<file path="src/rtl/lane_sync_ctrl.sv">
// lane_sync_ctrl: COM-based lane alignment with bit-slip hunting, sync loss detection
// and payload forwarding with COM/IDLE stripping.
module lane_sync_ctrl #(
    parameter logic [7:0] COM         = 8'hBC,
    parameter logic [7:0] IDLE        = 8'h7C,
    parameter int         LOCK_CNT    = 4,
    parameter int         SLIP_WINDOW = 16,
    parameter int         SLIP_HOLD   = 2,
    parameter int         LOSS_CNT    = 3
) (
    input  logic       clk_4f,
    input  logic       reset,
    input  logic [7:0] rx_byte,
    input  logic       rx_valid,
    output logic       bit_slip,
    output logic       sync_active,
    output logic [7:0] data_out,
    output logic       valid_out,
    output logic [7:0] err_cnt
);
    typedef enum logic [1:0] {SEARCH, LOCKING, SLIP_WAIT, ACTIVE} state_t;
    state_t     state;
    logic [7:0] window;
    logic [3:0] com_cnt;
    logic [3:0] hold;
    logic [3:0] idle_run;
    logic [7:0] err_inc;
    always_comb err_inc = err_cnt + {7'd0, err_cnt != 8'hFF};
    always_ff @(posedge clk_4f) begin
        if (reset) begin
            state       <= SEARCH;
            window      <= '0;
            com_cnt     <= '0;
            hold        <= '0;
            idle_run    <= '0;
            bit_slip    <= 1'b0;
            sync_active <= 1'b0;
            data_out    <= '0;
            valid_out   <= 1'b0;
            err_cnt     <= '0;
        end else begin
            bit_slip  <= 1'b0;
            valid_out <= 1'b0;
            case (state)
                SEARCH: if (rx_valid) begin
                    if (rx_byte == COM) begin
                        window <= '0;
                        if (LOCK_CNT == 1) begin
                            state       <= ACTIVE;
                            sync_active <= 1'b1;
                            com_cnt     <= '0;
                        end else begin
                            state   <= LOCKING;
                            com_cnt <= 4'd1;
                        end
                    end else if (window == 8'(SLIP_WINDOW - 1)) begin
                        bit_slip <= 1'b1;
                        err_cnt  <= err_inc;
                        state    <= SLIP_WAIT;
                        window   <= '0;
                        hold     <= '0;
                    end else begin
                        window <= window + 8'd1;
                    end
                end
                // The slip cycle itself plus SLIP_HOLD more cycles are ignored.
                SLIP_WAIT: if (hold == 4'(SLIP_HOLD)) begin
                    state  <= SEARCH;
                    hold   <= '0;
                    window <= '0;
                end else begin
                    hold <= hold + 4'd1;
                end
                LOCKING: if (rx_valid) begin
                    if (rx_byte == COM && com_cnt == 4'(LOCK_CNT - 1)) begin
                        state       <= ACTIVE;
                        sync_active <= 1'b1;
                        com_cnt     <= '0;
                    end else if (rx_byte == COM) begin
                        com_cnt <= com_cnt + 4'd1;
                    end else begin
                        state   <= SEARCH;
                        com_cnt <= '0;
                        window  <= '0;
                    end
                end
                ACTIVE: if (rx_valid) begin
                    idle_run <= '0;
                    if (rx_byte != COM && rx_byte != IDLE) begin
                        data_out  <= rx_byte;
                        valid_out <= 1'b1;
                    end
                end else if (idle_run == 4'(LOSS_CNT - 1)) begin
                    state       <= SEARCH;
                    sync_active <= 1'b0;
                    err_cnt     <= err_inc;
                    idle_run    <= '0;
                    window      <= '0;
                    com_cnt     <= '0;
                end else begin
                    idle_run <= idle_run + 4'd1;
                end
                default: state <= SEARCH;
            endcase
        end
    end
endmodule

</file>
<file path="config.mk">
export PLATFORM = ihp-sg13g2
export DESIGN_NAME = lane_sync_ctrl
export DESIGN_NICKNAME = d
export VERILOG_FILES = /design/src/rtl/lane_sync_ctrl.sv
export SDC_FILE = /design/constraint.sdc
export NUM_CORES = 1
export LEC_CHECK = 0
export ABC_AREA = 1
export BUFFER_PORTS_ARGS = -buffer_cell sg13g2_buf_4
export CAP_MARGIN = 0
export CORE_UTILIZATION = 43
export CTS_CLUSTER_SIZE = 7
export DETAILED_ROUTE_END_ITERATION = 6
export GPL_TIMING_DRIVEN = 1
export HOLD_SLACK_MARGIN = 0.03
export MAX_ROUTING_LAYER = Metal4
export PLACE_DENSITY = 0.72
export SLEW_MARGIN = 40
export SYNTH_ARGS = -nofsm -noshare
export SYNTH_HDL_FRONTEND = slang
export SYNTH_SLANG_ARGS = --single-unit
</file>
<file path="constraint.sdc">
create_clock -name clk_4f -period 1.9 [get_ports clk_4f]
set_input_delay 0.38 -clock clk_4f [delete_from_list [all_inputs] [get_ports clk_4f]]
set_output_delay 0.38 -clock clk_4f [all_outputs]
set_load 0.1 [all_outputs]
</file>
# --- After elaboration in Yosys (flattened, before gate mapping) ---
# Cells that the tools add are included.
word_totals:
  out_inout_bits: 19
  register_bits: 41
  word_cells: 106
  in_bits: 11
classes:
  bitwise: 3
  n_reduce_logical: 16
  n_eq_ne: 24
  mux: 48
  n_addsub: 5
op_table:
  columns: ["cell", "count"]
  rows:
  - ["two-way mux 8 bit", 14]
  - ["two-way mux 4 bit", 13]
  - ["case mux 8 bit (4 select lines)", 1]
  - ["!= test 2 bit, second input constant", 11]
  - ["two-way mux 2 bit", 9]
  - ["!= test 8 bit, second input constant", 2]
  - ["case mux 8 bit (2 select lines)", 1]
  - ["AND reduction 7 bit", 2]
  - ["adder 4 x 1 -> 4 bit, second input constant", 3]
  - ["== test 4 x 2 -> 1 bit, second input constant", 3]
  - ["case mux 4 bit (3 select lines)", 1]
  - ["AND reduction 6 bit", 2]
  - ["adder 8 x 1 -> 8 bit", 1]
  - ["adder 8 x 1 -> 8 bit, second input constant", 1]
  - ["== test 8 x 4 -> 1 bit, second input constant", 1]
  - ["== test 8 bit, second input constant", 1]
  - ["!= test 8 x 7 -> 1 bit, second input constant", 1]
  - ["case mux 2 bit (4 select lines)", 1]
  - ["case mux 4 bit (2 select lines)", 1]
  - ["two-way mux 1 bit", 6]
  - ["!= test 3 bit, second input constant", 2]
  - ["nonzero test 2 bit", 3]
  - ["AND reduction 5 bit", 1]
  - ["== test 2 bit, second input constant", 2]
  - ["other kinds (10)", 13]

# --- Depth between registers and ports, before layout ---
# Gate-level depths: netlist (run 1).
depth:
  ltp_word: 6
  depth_mapped: 10
  mapped_depth_nobuf: 10

# --- Worst setup path before layout (run 1) ---
# OpenSTA, ideal clock, no wires.
synth_timing:
  path_type: "reg2reg"
  startpoint: "register err_cnt[2]"
  endpoint: "register err_cnt[2]"
  n_path_buf: 0
  stages_incl_launch_ff: 8
  synth_period_minus_slack_ns: 1.268
  arrival_ns: 1.142
  t_required_ns: 1.774
  setup_slack_ns: 0.632
  path_cell_list: "dfrbpq_1 -> nand2_1 -> nor2_1 -> a21oi_1 -> nand2_1 -> xnor2_1 -> nand2_1 -> a21oi_1"
synth_between:
  elab_chain_len: 6
  elab_cells_between_ends: 8
synth_lines:
  columns: ["item", "line_no", "source"]
  rows:
  - ["from (decl)", "19", "output logic [7:0] err_cnt"]
  - ["from (signal assigned)", "58", "err_cnt <= err_inc;"]
  - ["from (signal assigned)", "96", "err_cnt <= err_inc;"]
  - ["!= test 8 bit", "28", "always_comb err_inc = err_cnt + {7'd0, err_cnt != 8'hFF};"]
  - ["adder 8 x 1 -> 8 bit (*)", "28", null]
  - ["two-way mux 8 bit", "56", "end else if (window == 8'(SLIP_WINDOW - 1)) begin"]
  - ["two-way mux 8 bit", "46", "if (rx_byte == COM) begin"]
  - ["two-way mux 8 bit", "45", "SEARCH: if (rx_valid) begin"]
  - ["case mux 8 bit (2 select lines) (*)", "44", "case (state)"]
# Every way passes the cells marked *; elsewhere a longest branch is shown, timed or not. The select of a mux whose other input is x is not followed.
# A chain may end at the register's enable or synchronous reset.

# --- Worst setup path in the final report (run 1) ---
layout_timing:
  startpoint: "input rx_byte[7]"
  endpoint: "register err_cnt[4]"
layout_between:
  elab_chain_len: 3
layout_lines:
  columns: ["item", "line_no", "source"]
  rows:
  - ["from (decl)", "13", "input logic [7:0] rx_byte,"]
  - ["== test 8 bit", "46", null]
  - ["!= test 2 bit (no source line)", null, null]
  - ["AND reduction 6 bit (no source line)", null, null]
# No other way between the ends.

==> results of run 1 <==
==> power groups by stage <==
stage	combinational (mW)	sequential, mW	clock (mW)
floorplan	0.180	1.28	0
global placement	0.265	1.25	0
detailed placement	0.269	1.25	0
CTS	0.271	1.24	0.410
global route	0.300	1.24	0.450
finish	0.271	1.24	0.396
==> worst max path at each step <==
stage,from,endpoint,slack (ps),depth (start not counted)
after floorplan,err_cnt[2],err_cnt[2],630,7
final,rx_byte[7],err_cnt[4],580,10
after CTS,rx_byte[4],err_cnt[3],580,11
after detailed placement,rx_byte[4],err_cnt[3],330,11
after global routing,rx_byte[7],err_cnt[3],460,11
after global placement,rx_byte[4],err_cnt[1],410,11
==> registers in the layout, summed over array words and instances (netlist names) <==
signal and cells:
window 8, err_cnt 8, valid_out 1, data_out 8, hold 4, idle_run 4, state 2, sync_active 1
com_cnt 4, bit_slip 1
==> cell usage in the layout (no fill, tap or decap), drive strengths merged, types with 3 or more instances in the layout <==
master	n
xor2	4
dfrbpq	41
tiehi	41
nand2	68
a21oi	31
nor2b	12
buf	47
nand3	18
nor2	55
o21ai	9
nand4	4
inv	38
nand2b	3
nor3	12
xnor2	6
==> layout make-up <==
cell class	count	area, um^2
clock buffers	9	131
clock inverters	7	38.1
fillers	545	4200
inverters	31	181
multi-input cells	226	1960
flip-flops and latches	41	2010
tie cells	41	298
repair buffers	38	486
==> tightest hold or removal path: stages, from the launching register on <==
cell	delay, ps
dfrbpq_1	180
nand2_1	40
a21oi_1	50
==> cell families after synthesis <==
| kind of cell | count (synthesis) |
|---|---|
| other cells | 1 |
| compound gates | 40 |
| flops | 41 |
| buf+inv | 36 |
| xor+xnor | 10 |
| simple gates | 176 |
==> stage by stage <==
step | cell area (um^2) | power, mW | instances | setup slack, ps | util [%]
2_1_floorplan | 4500 | 1.46 | 344 | 632 | -
3_5_place_dp | 4930 | 1.52 | 377 | 332 | 53.0
3_3_place_gp | 4930 | 1.52 | 377 | 410 | 53.0
5_1_grt | 5100 | 1.99 | 393 | 461 | 54.8
6_report | 5100 | 1.90 | 393 | 576 | 54.8
4_1_cts | 5100 | 1.92 | 393 | 577 | 54.8
==> layer usage <==
metal / up-vias / GRT usage [%]
Metal5: - / -
Metal3: 22 / 8.27
Metal1: 1136 / -
Metal4: 0 / 0
Metal2: 879 / 15.4
==> cell usage after synthesis, drive strengths merged, types with 4 or more instances <==
cell / count / share of area [%]
nand4: 4 / 1.0
nor2b: 12 / 2.8
buf: 5 / 1.3
nor3: 12 / 2.9
a21oi: 31 / 6.7
dfrbpq: 41 / 48
o21ai: 9 / 1.9
nand3: 18 / 3.9
inv: 31 / 4.3
nand2: 68 / 12
xor2: 4 / 1.4
xnor2: 6 / 2.1
nor2: 55 / 9.7
==> run metrics, run 1 <==
status=complete, no violations; switching power share of the total=22.1%; Synth Cell Area=4210 um^2; post_cts resized=0; layout cell share with drive strength beyond 1=about 15%; FF-to-FF End=err_cnt[4]; min-delay src=window[7]; Final Wtd Congestion=0.533; Clk pwr share=between 20% and 30%; PD cells=roughly 370 nW/um^2; RSZ-0062 raised after global routing=false; Final Skew=between 5 and 6 ps; fin crit period=1320 ps; max-fanout violation count=0; XOR/XNOR Fraction of Synth Area=3.45%; total negative setup slack=0 ps; die area=17900 um^2; TAP cells=0; Hold Path Stages=2; worst path bufs/invs=3; Reg2Reg Setup Slack=640 ps; worst IR drop on VDD=0.00250 V; main combinational cell family by area after synthesis=simple AND/OR/NAND/NOR gates; detailed-route via count=2037; final wirelength=just under 7000 um; Rel. slew slack=91.3%; CP dominant cell by count=nand2_2; routed wl Metal4=around 95 um; Final Cycle Share=69.7%; Hold WS=302 ps; Vias/cell=5.18; Clk Latency, worst-skew pair=230 ps; Row Count=25; Power Internal=approximately 1.5 mW; Detail Route Antenna Nets=0; crit path kind=in -> reg; CTS Buffer Depth=2; worst r2r path cells=9; CP required=2000 ps; I/O Buffers=29; Starting Density=45.2%; vias in the first global route=2067; Fin. Hold Viols=0; CTS sink count=41; Yosys cell types=25; CP max stage delay=around 220 ps; Clock Tree Root=buf_4; TritonRoute pass-1 iters=4; Crit path max-delay family=simple AND/OR/NAND/NOR gates; Hold Path Sink=window[7]; NetSw=0.420 mW; worst hold path class=reg -> reg; initial drt markers=148; fmax=0.755 GHz; Leakage=279 nW; Die X=134 um; Arr. time, crit path=approximately 1400 ps; die span in y=134 um; crit end category=flop; total track usage=7.93%; sequential element share of the synthesized area=47.7%; largest net degree at the start of global routing=9; top sig layer=Metal4; Slowest cell on crit path=nand3_1; initial antenna violation count=0; Yosys reg bits=41; Slew Limit Fails=0; Final setup viols=0; CP Cell Sequence=buf_4 -> inv_1 -> nor2_2 -> nand3_1 -> nand2_2 -> nand2_2 -> nand2_2 -> buf_1 -> nand2_1 -> a21oi_1; synthesis-to-finish area growth=21.2%; final net count=399; num ports=30; max cap viols=0; number of buffers created by CTS=9; core box area=between 9000 and 10000 um^2; simple-gate share of the synthesized area=between 30% and 40%; hold buffer count at CTS=0; clock transition at the registers of the reported paths=50 ps; drc violations=0; sequential share of power=between 60% and 70%; Synth Instances=304; CTS tree=done; area fraction in compound gates after synthesis=8.62%; Yosys warnings=1; Metal2 WL=slightly above 4000 um; Primary FF master, synth=dfrbpq_1; gr ovfl total=0; number of diodes=0; WL/cell=17.7 um; Crit Path Max Fanout=8; Logic pwr share=between 10 and 15%; mux cell area share after synthesis=0%; Mapped Avg Cell Area=~14 um^2; H-tree lvl count=3; number of post-CTS setup repair buffers=0; worst slew pin tran=approximately 220 ps; placed wire-length estimate=between 5000 and 6000 um; R2R Path Start=window[0]; critical path launch point type=input pin; routed wl Metal3=approximately 2800 um; first-pass GRT wire length=11600 um
Note: power is estimated with default switching activity, not from simulation.
==> run 2: changes to the inputs <==
--- a/config.mk
+++ b/config.mk
@@ -14,7 +14,7 @@
 export GPL_TIMING_DRIVEN = 1
 export HOLD_SLACK_MARGIN = 0.03
 export MAX_ROUTING_LAYER = Metal4
-export PLACE_DENSITY = 0.72
+export PLACE_DENSITY = 0.74
 export SLEW_MARGIN = 40
 export SYNTH_ARGS = -nofsm -noshare
 export SYNTH_HDL_FRONTEND = slang
==> constraint.sdc (replaced) <==
create_clock -name clk_4f -period 1.2 [get_ports clk_4f]
set_input_delay 0.24 -clock clk_4f [delete_from_list [all_inputs] [get_ports clk_4f]]
set_output_delay 0.24 -clock clk_4f [all_outputs]
set_load 0.1 [all_outputs]
==> run metrics, run 2 (same netlist as run 1, synthesis figures left out) <==
detailed-route via count=2084 (+2.3%); gr ovfl total=0 (unchanged); min-delay src=reset; first-pass GRT wire length=11600 um (-0.24%); final wirelength=7050 um (+1.4%); critical path launch point type=flop; initial drt markers=131 (-11%); Clk pwr share=20.3% (-0.5 points); placed cell count=396 (+5.0%); PD cells=583 nW/um^2 (+56%); Slew Limit Fails=0 (unchanged); H-tree lvl count=3 (unchanged); top flop regs=data_out x8, err_cnt x8, window x8; most common cell after layout, fill and taps aside=nand2_1; Detail Route Antenna Nets=0 (unchanged); fmax=between 0.9 and 1 GHz; placed wire-length estimate=5710 um (+5.3%); die area=17900 um^2 (unchanged); number of diodes=0 (unchanged); max cap viols=0 (unchanged); Post-Layout Cell Count=415 (+5.6%); core box area=9300 um^2 (unchanged); Final Cycle Share=92.0%; Clock Tree Root=buf_4; CP Cell Sequence=inv_1 -> nor2_1 -> nand2_1 -> nand3_1 -> nor2b_2 -> buf_1 -> nand3_1 -> a21oi_1; synthesis-to-finish area growth=26.4%; RSZ-0062 raised after global routing=true; Clk Latency, worst-skew pair=230 ps (about the same); Final Wtd Congestion=0.537 (+0.71%); filler instances=513 (-5.9%); Final Skew=4.99 ps (-0.504 ps); NetSw=0.693 mW (+65%); I/O Buffers=29 (unchanged); Fin. Hold Viols=0 (unchanged); CTS Buffer Depth=2 (unchanged); CP dominant cell by count=nand3_1; Arr. time, crit path=1210 ps (-210 ps); die span in y=134 um (unchanged); worst hold path class=in -> reg; Row Count=25 (unchanged); worst slew pin tran=218 ps (-0.557 ps); worst IR drop on VDD=0.00487 V (+95%); switching power share of the total=22.4% (+0.30 points); fin crit period=1100 ps; hold buffer count at CTS=0 (unchanged); Starting Density=45.2% (unchanged); initial antenna violation count=0 (unchanged); CTS tree=done; total track usage=8.01% (+0.071 points); status=complete, no violations; WL/cell=17.0 um (-4.0%); multi-input logic area=1970 um^2 (+0.74%); drc violations=0 (unchanged); number of buffers created by CTS=9 (unchanged); R2R Path Start=state[1]; CP required=1300 ps (-700 ps); largest net degree at the start of global routing=9 (unchanged); Vias/cell=5.02 (-3.1%); layout cell share with drive strength beyond 1=18.1% (+3.3 points); clock transition at the registers of the reported paths=50 ps (about the same); Power Internal=2.41 mW (+62%); Slowest cell on crit path=dfrbpq_1; crit path kind=reg -> reg; Final Total Pwr=3.10 mW (+63%); crit end category=flop; Core Util, Final=57.2% (+2.3 points); Die X=134 um (unchanged); Rel. slew slack=91.3% (about the same); Crit Path Max Fanout=7 (-1); TritonRoute pass-1 iters=4 (unchanged); final net count=421 (+5.5%); max-fanout violation count=0 (unchanged); vias in the first global route=2098 (+1.5%); Seq. cell area=2020 um^2 (+0.81%); Leakage=274 nW (-1.8%); sequential share of power=63.5% (-1.5 points); TAP cells=0 (unchanged); Critical path origin=state[1]; CP max stage delay=210 ps (about the same); Final setup viols=0 (unchanged); most frequent cells in the layout=59 x nand2_1, 50 x nor2_1, 41 x tiehi; CTS sink count=41 (unchanged); Logic pwr share=16.2% (+2.0 points); num ports=30 (unchanged)
## run 2: power groups by stage
| stage | combinational [mW] | clock (mW) | sequential, mW |
|---|---|---|---|
| 2_1_floorplan | 0.285 | 0 | 2.02 |
| 5_1_grt | 0.553 | 0.721 | 1.97 |
| 3_5_place_dp | 0.488 | 0 | 1.99 |
| 3_3_place_gp | 0.481 | 0 | 1.98 |
| 6_report | 0.502 | 0.629 | 1.97 |
| 4_1_cts | 0.489 | 0.656 | 1.96 |
## run 2: path summary, 6_finish.rpt
kind	to	slack, ps	depth (start not counted)
max	window[1]	100	8
min	valid_out	170	2
max reg2reg	window[1]	100	8
min reg2reg	err_cnt[5]	300	2
## run 2: routing by layer
layer | vias up | track usage (%) | share of wire, % | wire (um)
Metal1 | 1182 | - | - | -
Metal2 | 876 | 15.2 | 57 | 4030
Metal3 | 26 | 8.65 | 41 | 2860
Metal4 | 0 | 0 | 2.3 | 165
Metal5 | - | - | 0 | 0
## run 2: timing repair
item,in CTS,in global routing
setup buffers,0,3
gates resized for setup,0,8
endpoints found under the setup margin,0,14
## run 2: final cells by class
| cell class | count | share of cell area (%) |
|---|---|---|
| Clock buffer | 9 | 2.46 |
| Clock inverter | 7 | 0.716 |
| Inverter | 31 | 3.41 |
| Multi-Input combinational cell | 226 | 37.1 |
| Sequential cell | 41 | 38.1 |
| Tie cell | 41 | 5.60 |
| Timing Repair Buffer | 60 | 12.7 |
## run 2: through the flow
stage                     setup slack [ps]  cell area (um^2)  setup TNS, ps  hold WS, ps
after floorplan                       34.6              4510              0          273
after global placement                32.9              5110              0          284
after detailed placement             -5.38              5110          -5.38          288
after CTS                             41.7              5270              0          158
after global routing                 -13.7              5320          -16.4          149
final                                 95.6              5320              0          170
## run 2: critical path: cells and delay by family, from the launching register on
family / cells / cell delay [ps]
AOI/OAI and AO/OA: 1 / 80
and+or+nand+nor: 5 / 460
DFF: 1 / 210
buffers and inverters: 2 / 230
==> run 3: changes to the inputs <==
--- a/config.mk
+++ b/config.mk
@@ -15,6 +15,7 @@
 export HOLD_SLACK_MARGIN = 0.03
 export MAX_ROUTING_LAYER = Metal4
 export PLACE_DENSITY = 0.74
+export RECOVER_POWER = 50
 export SLEW_MARGIN = 40
 export SYNTH_ARGS = -nofsm -noshare
 export SYNTH_HDL_FRONTEND = slang
==> run metrics, run 3 (same netlist as run 1, synthesis figures left out) <==
Slew Limit Fails=0 (unchanged); most frequent cells in the layout=61 x nand2_1, 50 x nor2_1, 44 x buf_1; Final Total Pwr=3.08 mW (-0.45%); TAP cells=0 (unchanged); worst IR drop on VDD=0.00487 V (about the same); core box area=9300 um^2 (unchanged); routed wl Metal3=2900 um (+1.5%); routed wl Metal4=169 um (+2.4%); Core Util, Final=55.7% (-1.5 points); Clock Tree Root=buf_4; fin crit period=1100 ps (-3.70 ps); filler instances=531 (+3.5%); crit path kind=reg -> reg; max cap viols=0 (unchanged); drc violations=0 (unchanged); H-tree lvl count=3 (unchanged); Detail Route Antenna Nets=0 (unchanged); largest net degree at the start of global routing=9 (unchanged); CTS Buffer Depth=2 (unchanged); CTS tree=done; top flop regs=data_out x8, err_cnt x8, window x8; initial antenna violation count=0 (unchanged); CP max stage delay=200 ps (about the same); Rel. slew slack=82.8% (-8.4 points); CP dominant cell by count=nand3_1; RSZ-0062 raised after global routing=true; TritonRoute pass-1 iters=4 (unchanged); first-pass GRT wire length=11600 um (unchanged); Final Skew=5.55 ps (+0.563 ps); num ports=30 (unchanged); I/O Buffers=29 (unchanged); number of buffers created by CTS=9 (unchanged); Final setup viols=0 (unchanged); placed wire-length estimate=5710 um (unchanged); synthesis-to-finish area growth=23.0%; Arr. time, crit path=1200 ps (about the same); hold buffer count at CTS=0 (unchanged); total track usage=8.01% (unchanged); critical path launch point type=flop; clock transition at the registers of the reported paths=50 ps (about the same); layout cell share with drive strength beyond 1=13.5% (-4.6 points); status=complete, no violations; Crit Path Max Fanout=7 (unchanged); max-fanout violation count=0 (unchanged); Metal2 WL=4010 um (-0.35%); Fin. Hold Viols=0 (unchanged); final net count=421 (unchanged); Final Cycle Share=91.7% (-0.31 points); worst hold path class=in -> reg; gr ovfl total=0 (unchanged); Die X=134 um (unchanged); Starting Density=45.2% (unchanged); vias in the first global route=2098 (unchanged); WL/cell=17.1 um (+0.45%); detailed-route via count=2110 (+1.2%); CP Cell Sequence=inv_1 -> nor2_1 -> nand3_1 -> nand2_1 -> nand3_1 -> nor2b_2 -> buf_1 -> nand3_1 -> a21oi_1; fmax=0.909 GHz (+0.34%); PD cells=596 nW/um^2 (+2.3%); worst slew pin tran=430 ps (+212 ps); most common cell after layout, fill and taps aside=nand2_1; Clk Latency, worst-skew pair=230 ps (about the same); number of diodes=0 (unchanged); CP required=1300 ps (about the same); CTS sink count=41 (unchanged); Reg2Reg Setup Slack=100 ps (about the same); die span in y=134 um (unchanged); Row Count=25 (unchanged); Final Wtd Congestion=0.537 (unchanged); initial drt markers=123 (-6.1%); Leakage=277 nW (+1.0%); crit end category=flop; Vias/cell=5.08 (+1.2%); die area=17900 um^2 (unchanged); Slowest cell on crit path=dfrbpq_1; final wirelength=7080 um (+0.45%)
==> run 3: cell count changes in the layout (fill, tap and decap cells not counted) <==
cell,previous run,this run
buf_4,39,20
buf_1,27,44
buf_2,2,4
nand2_1,59,61
nand2_2,9,7
==> run 3: cell type report <==
| type | instances | area [um^2] | share of cell area (%) |
|---|---|---|---|
| Timing Repair Buffer | 60 | 539 | 10.4 |
| Multi-Input combinational cell | 226 | 1960 | 38.0 |
| Inverter | 31 | 181 | 3.51 |
| Clock inverter | 7 | 38.1 | 0.736 |
| Sequential cell | 41 | 2020 | 39.1 |
| Tie cell | 41 | 298 | 5.75 |
| Clock buffer | 9 | 131 | 2.52 |
==> run 3: per-stage QoR <==
| stage | setup TNS (ps) | cells | hold WS (ps) | cell area (um^2) | setup slack [ps] |
|---|---|---|---|---|---|
| final | 0 | 415 | 171 | 5180 | 99.3 |
| after detailed placement | -5.38 | 396 | 288 | 5110 | -5.38 |
| after CTS | 0 | 412 | 158 | 5270 | 41.7 |
| after global routing | -16.4 | 415 | 149 | 5180 | -13.7 |
| after floorplan | 0 | 344 | 273 | 4510 | 34.6 |
| after global placement | 0 | 396 | 284 | 5110 | 32.9 |
==> run 3: where the power goes <==
part	total [mW]	switching, mW	internal [mW]
Clock	0.628	0.335	0.293
Combinational	0.490	0.311	0.179
Sequential	1.97	0.0420	1.92
Total	3.08	0.688	2.40
==> run 3: per-layer routing <==
layer	track usage, %	share of wire [%]
Metal2	15.2	57
Metal3	8.65	41
Metal4	0	2.4
Metal5	-	0
==> run 3: worst max-delay path: cells and delay by family, from the launching register on <==
family | cells | cell delay [ps]
and+or+nand+nor | 6 | 520
DFF | 1 | 200
buffers and inverters | 2 | 170
AOI/OAI and AO/OA | 1 | 80
==> run 3: final timing paths <==
| path | cells past startpoint | from | end |
|---|---|---|---|
| worst max register to register | 9 | idle_run[1] | window[1] |
| worst min register to register | 2 | err_cnt[5] | err_cnt[5] |
| worst max-delay path | 9 | idle_run[1] | window[1] |
| worst min-delay path | 2 | reset | valid_out |
==> run 3: timing repair <==
item | in CTS | in global routing
gates resized for setup | 0 | 8
setup buffers | 0 | 3
endpoints found under the setup margin | 0 | 14
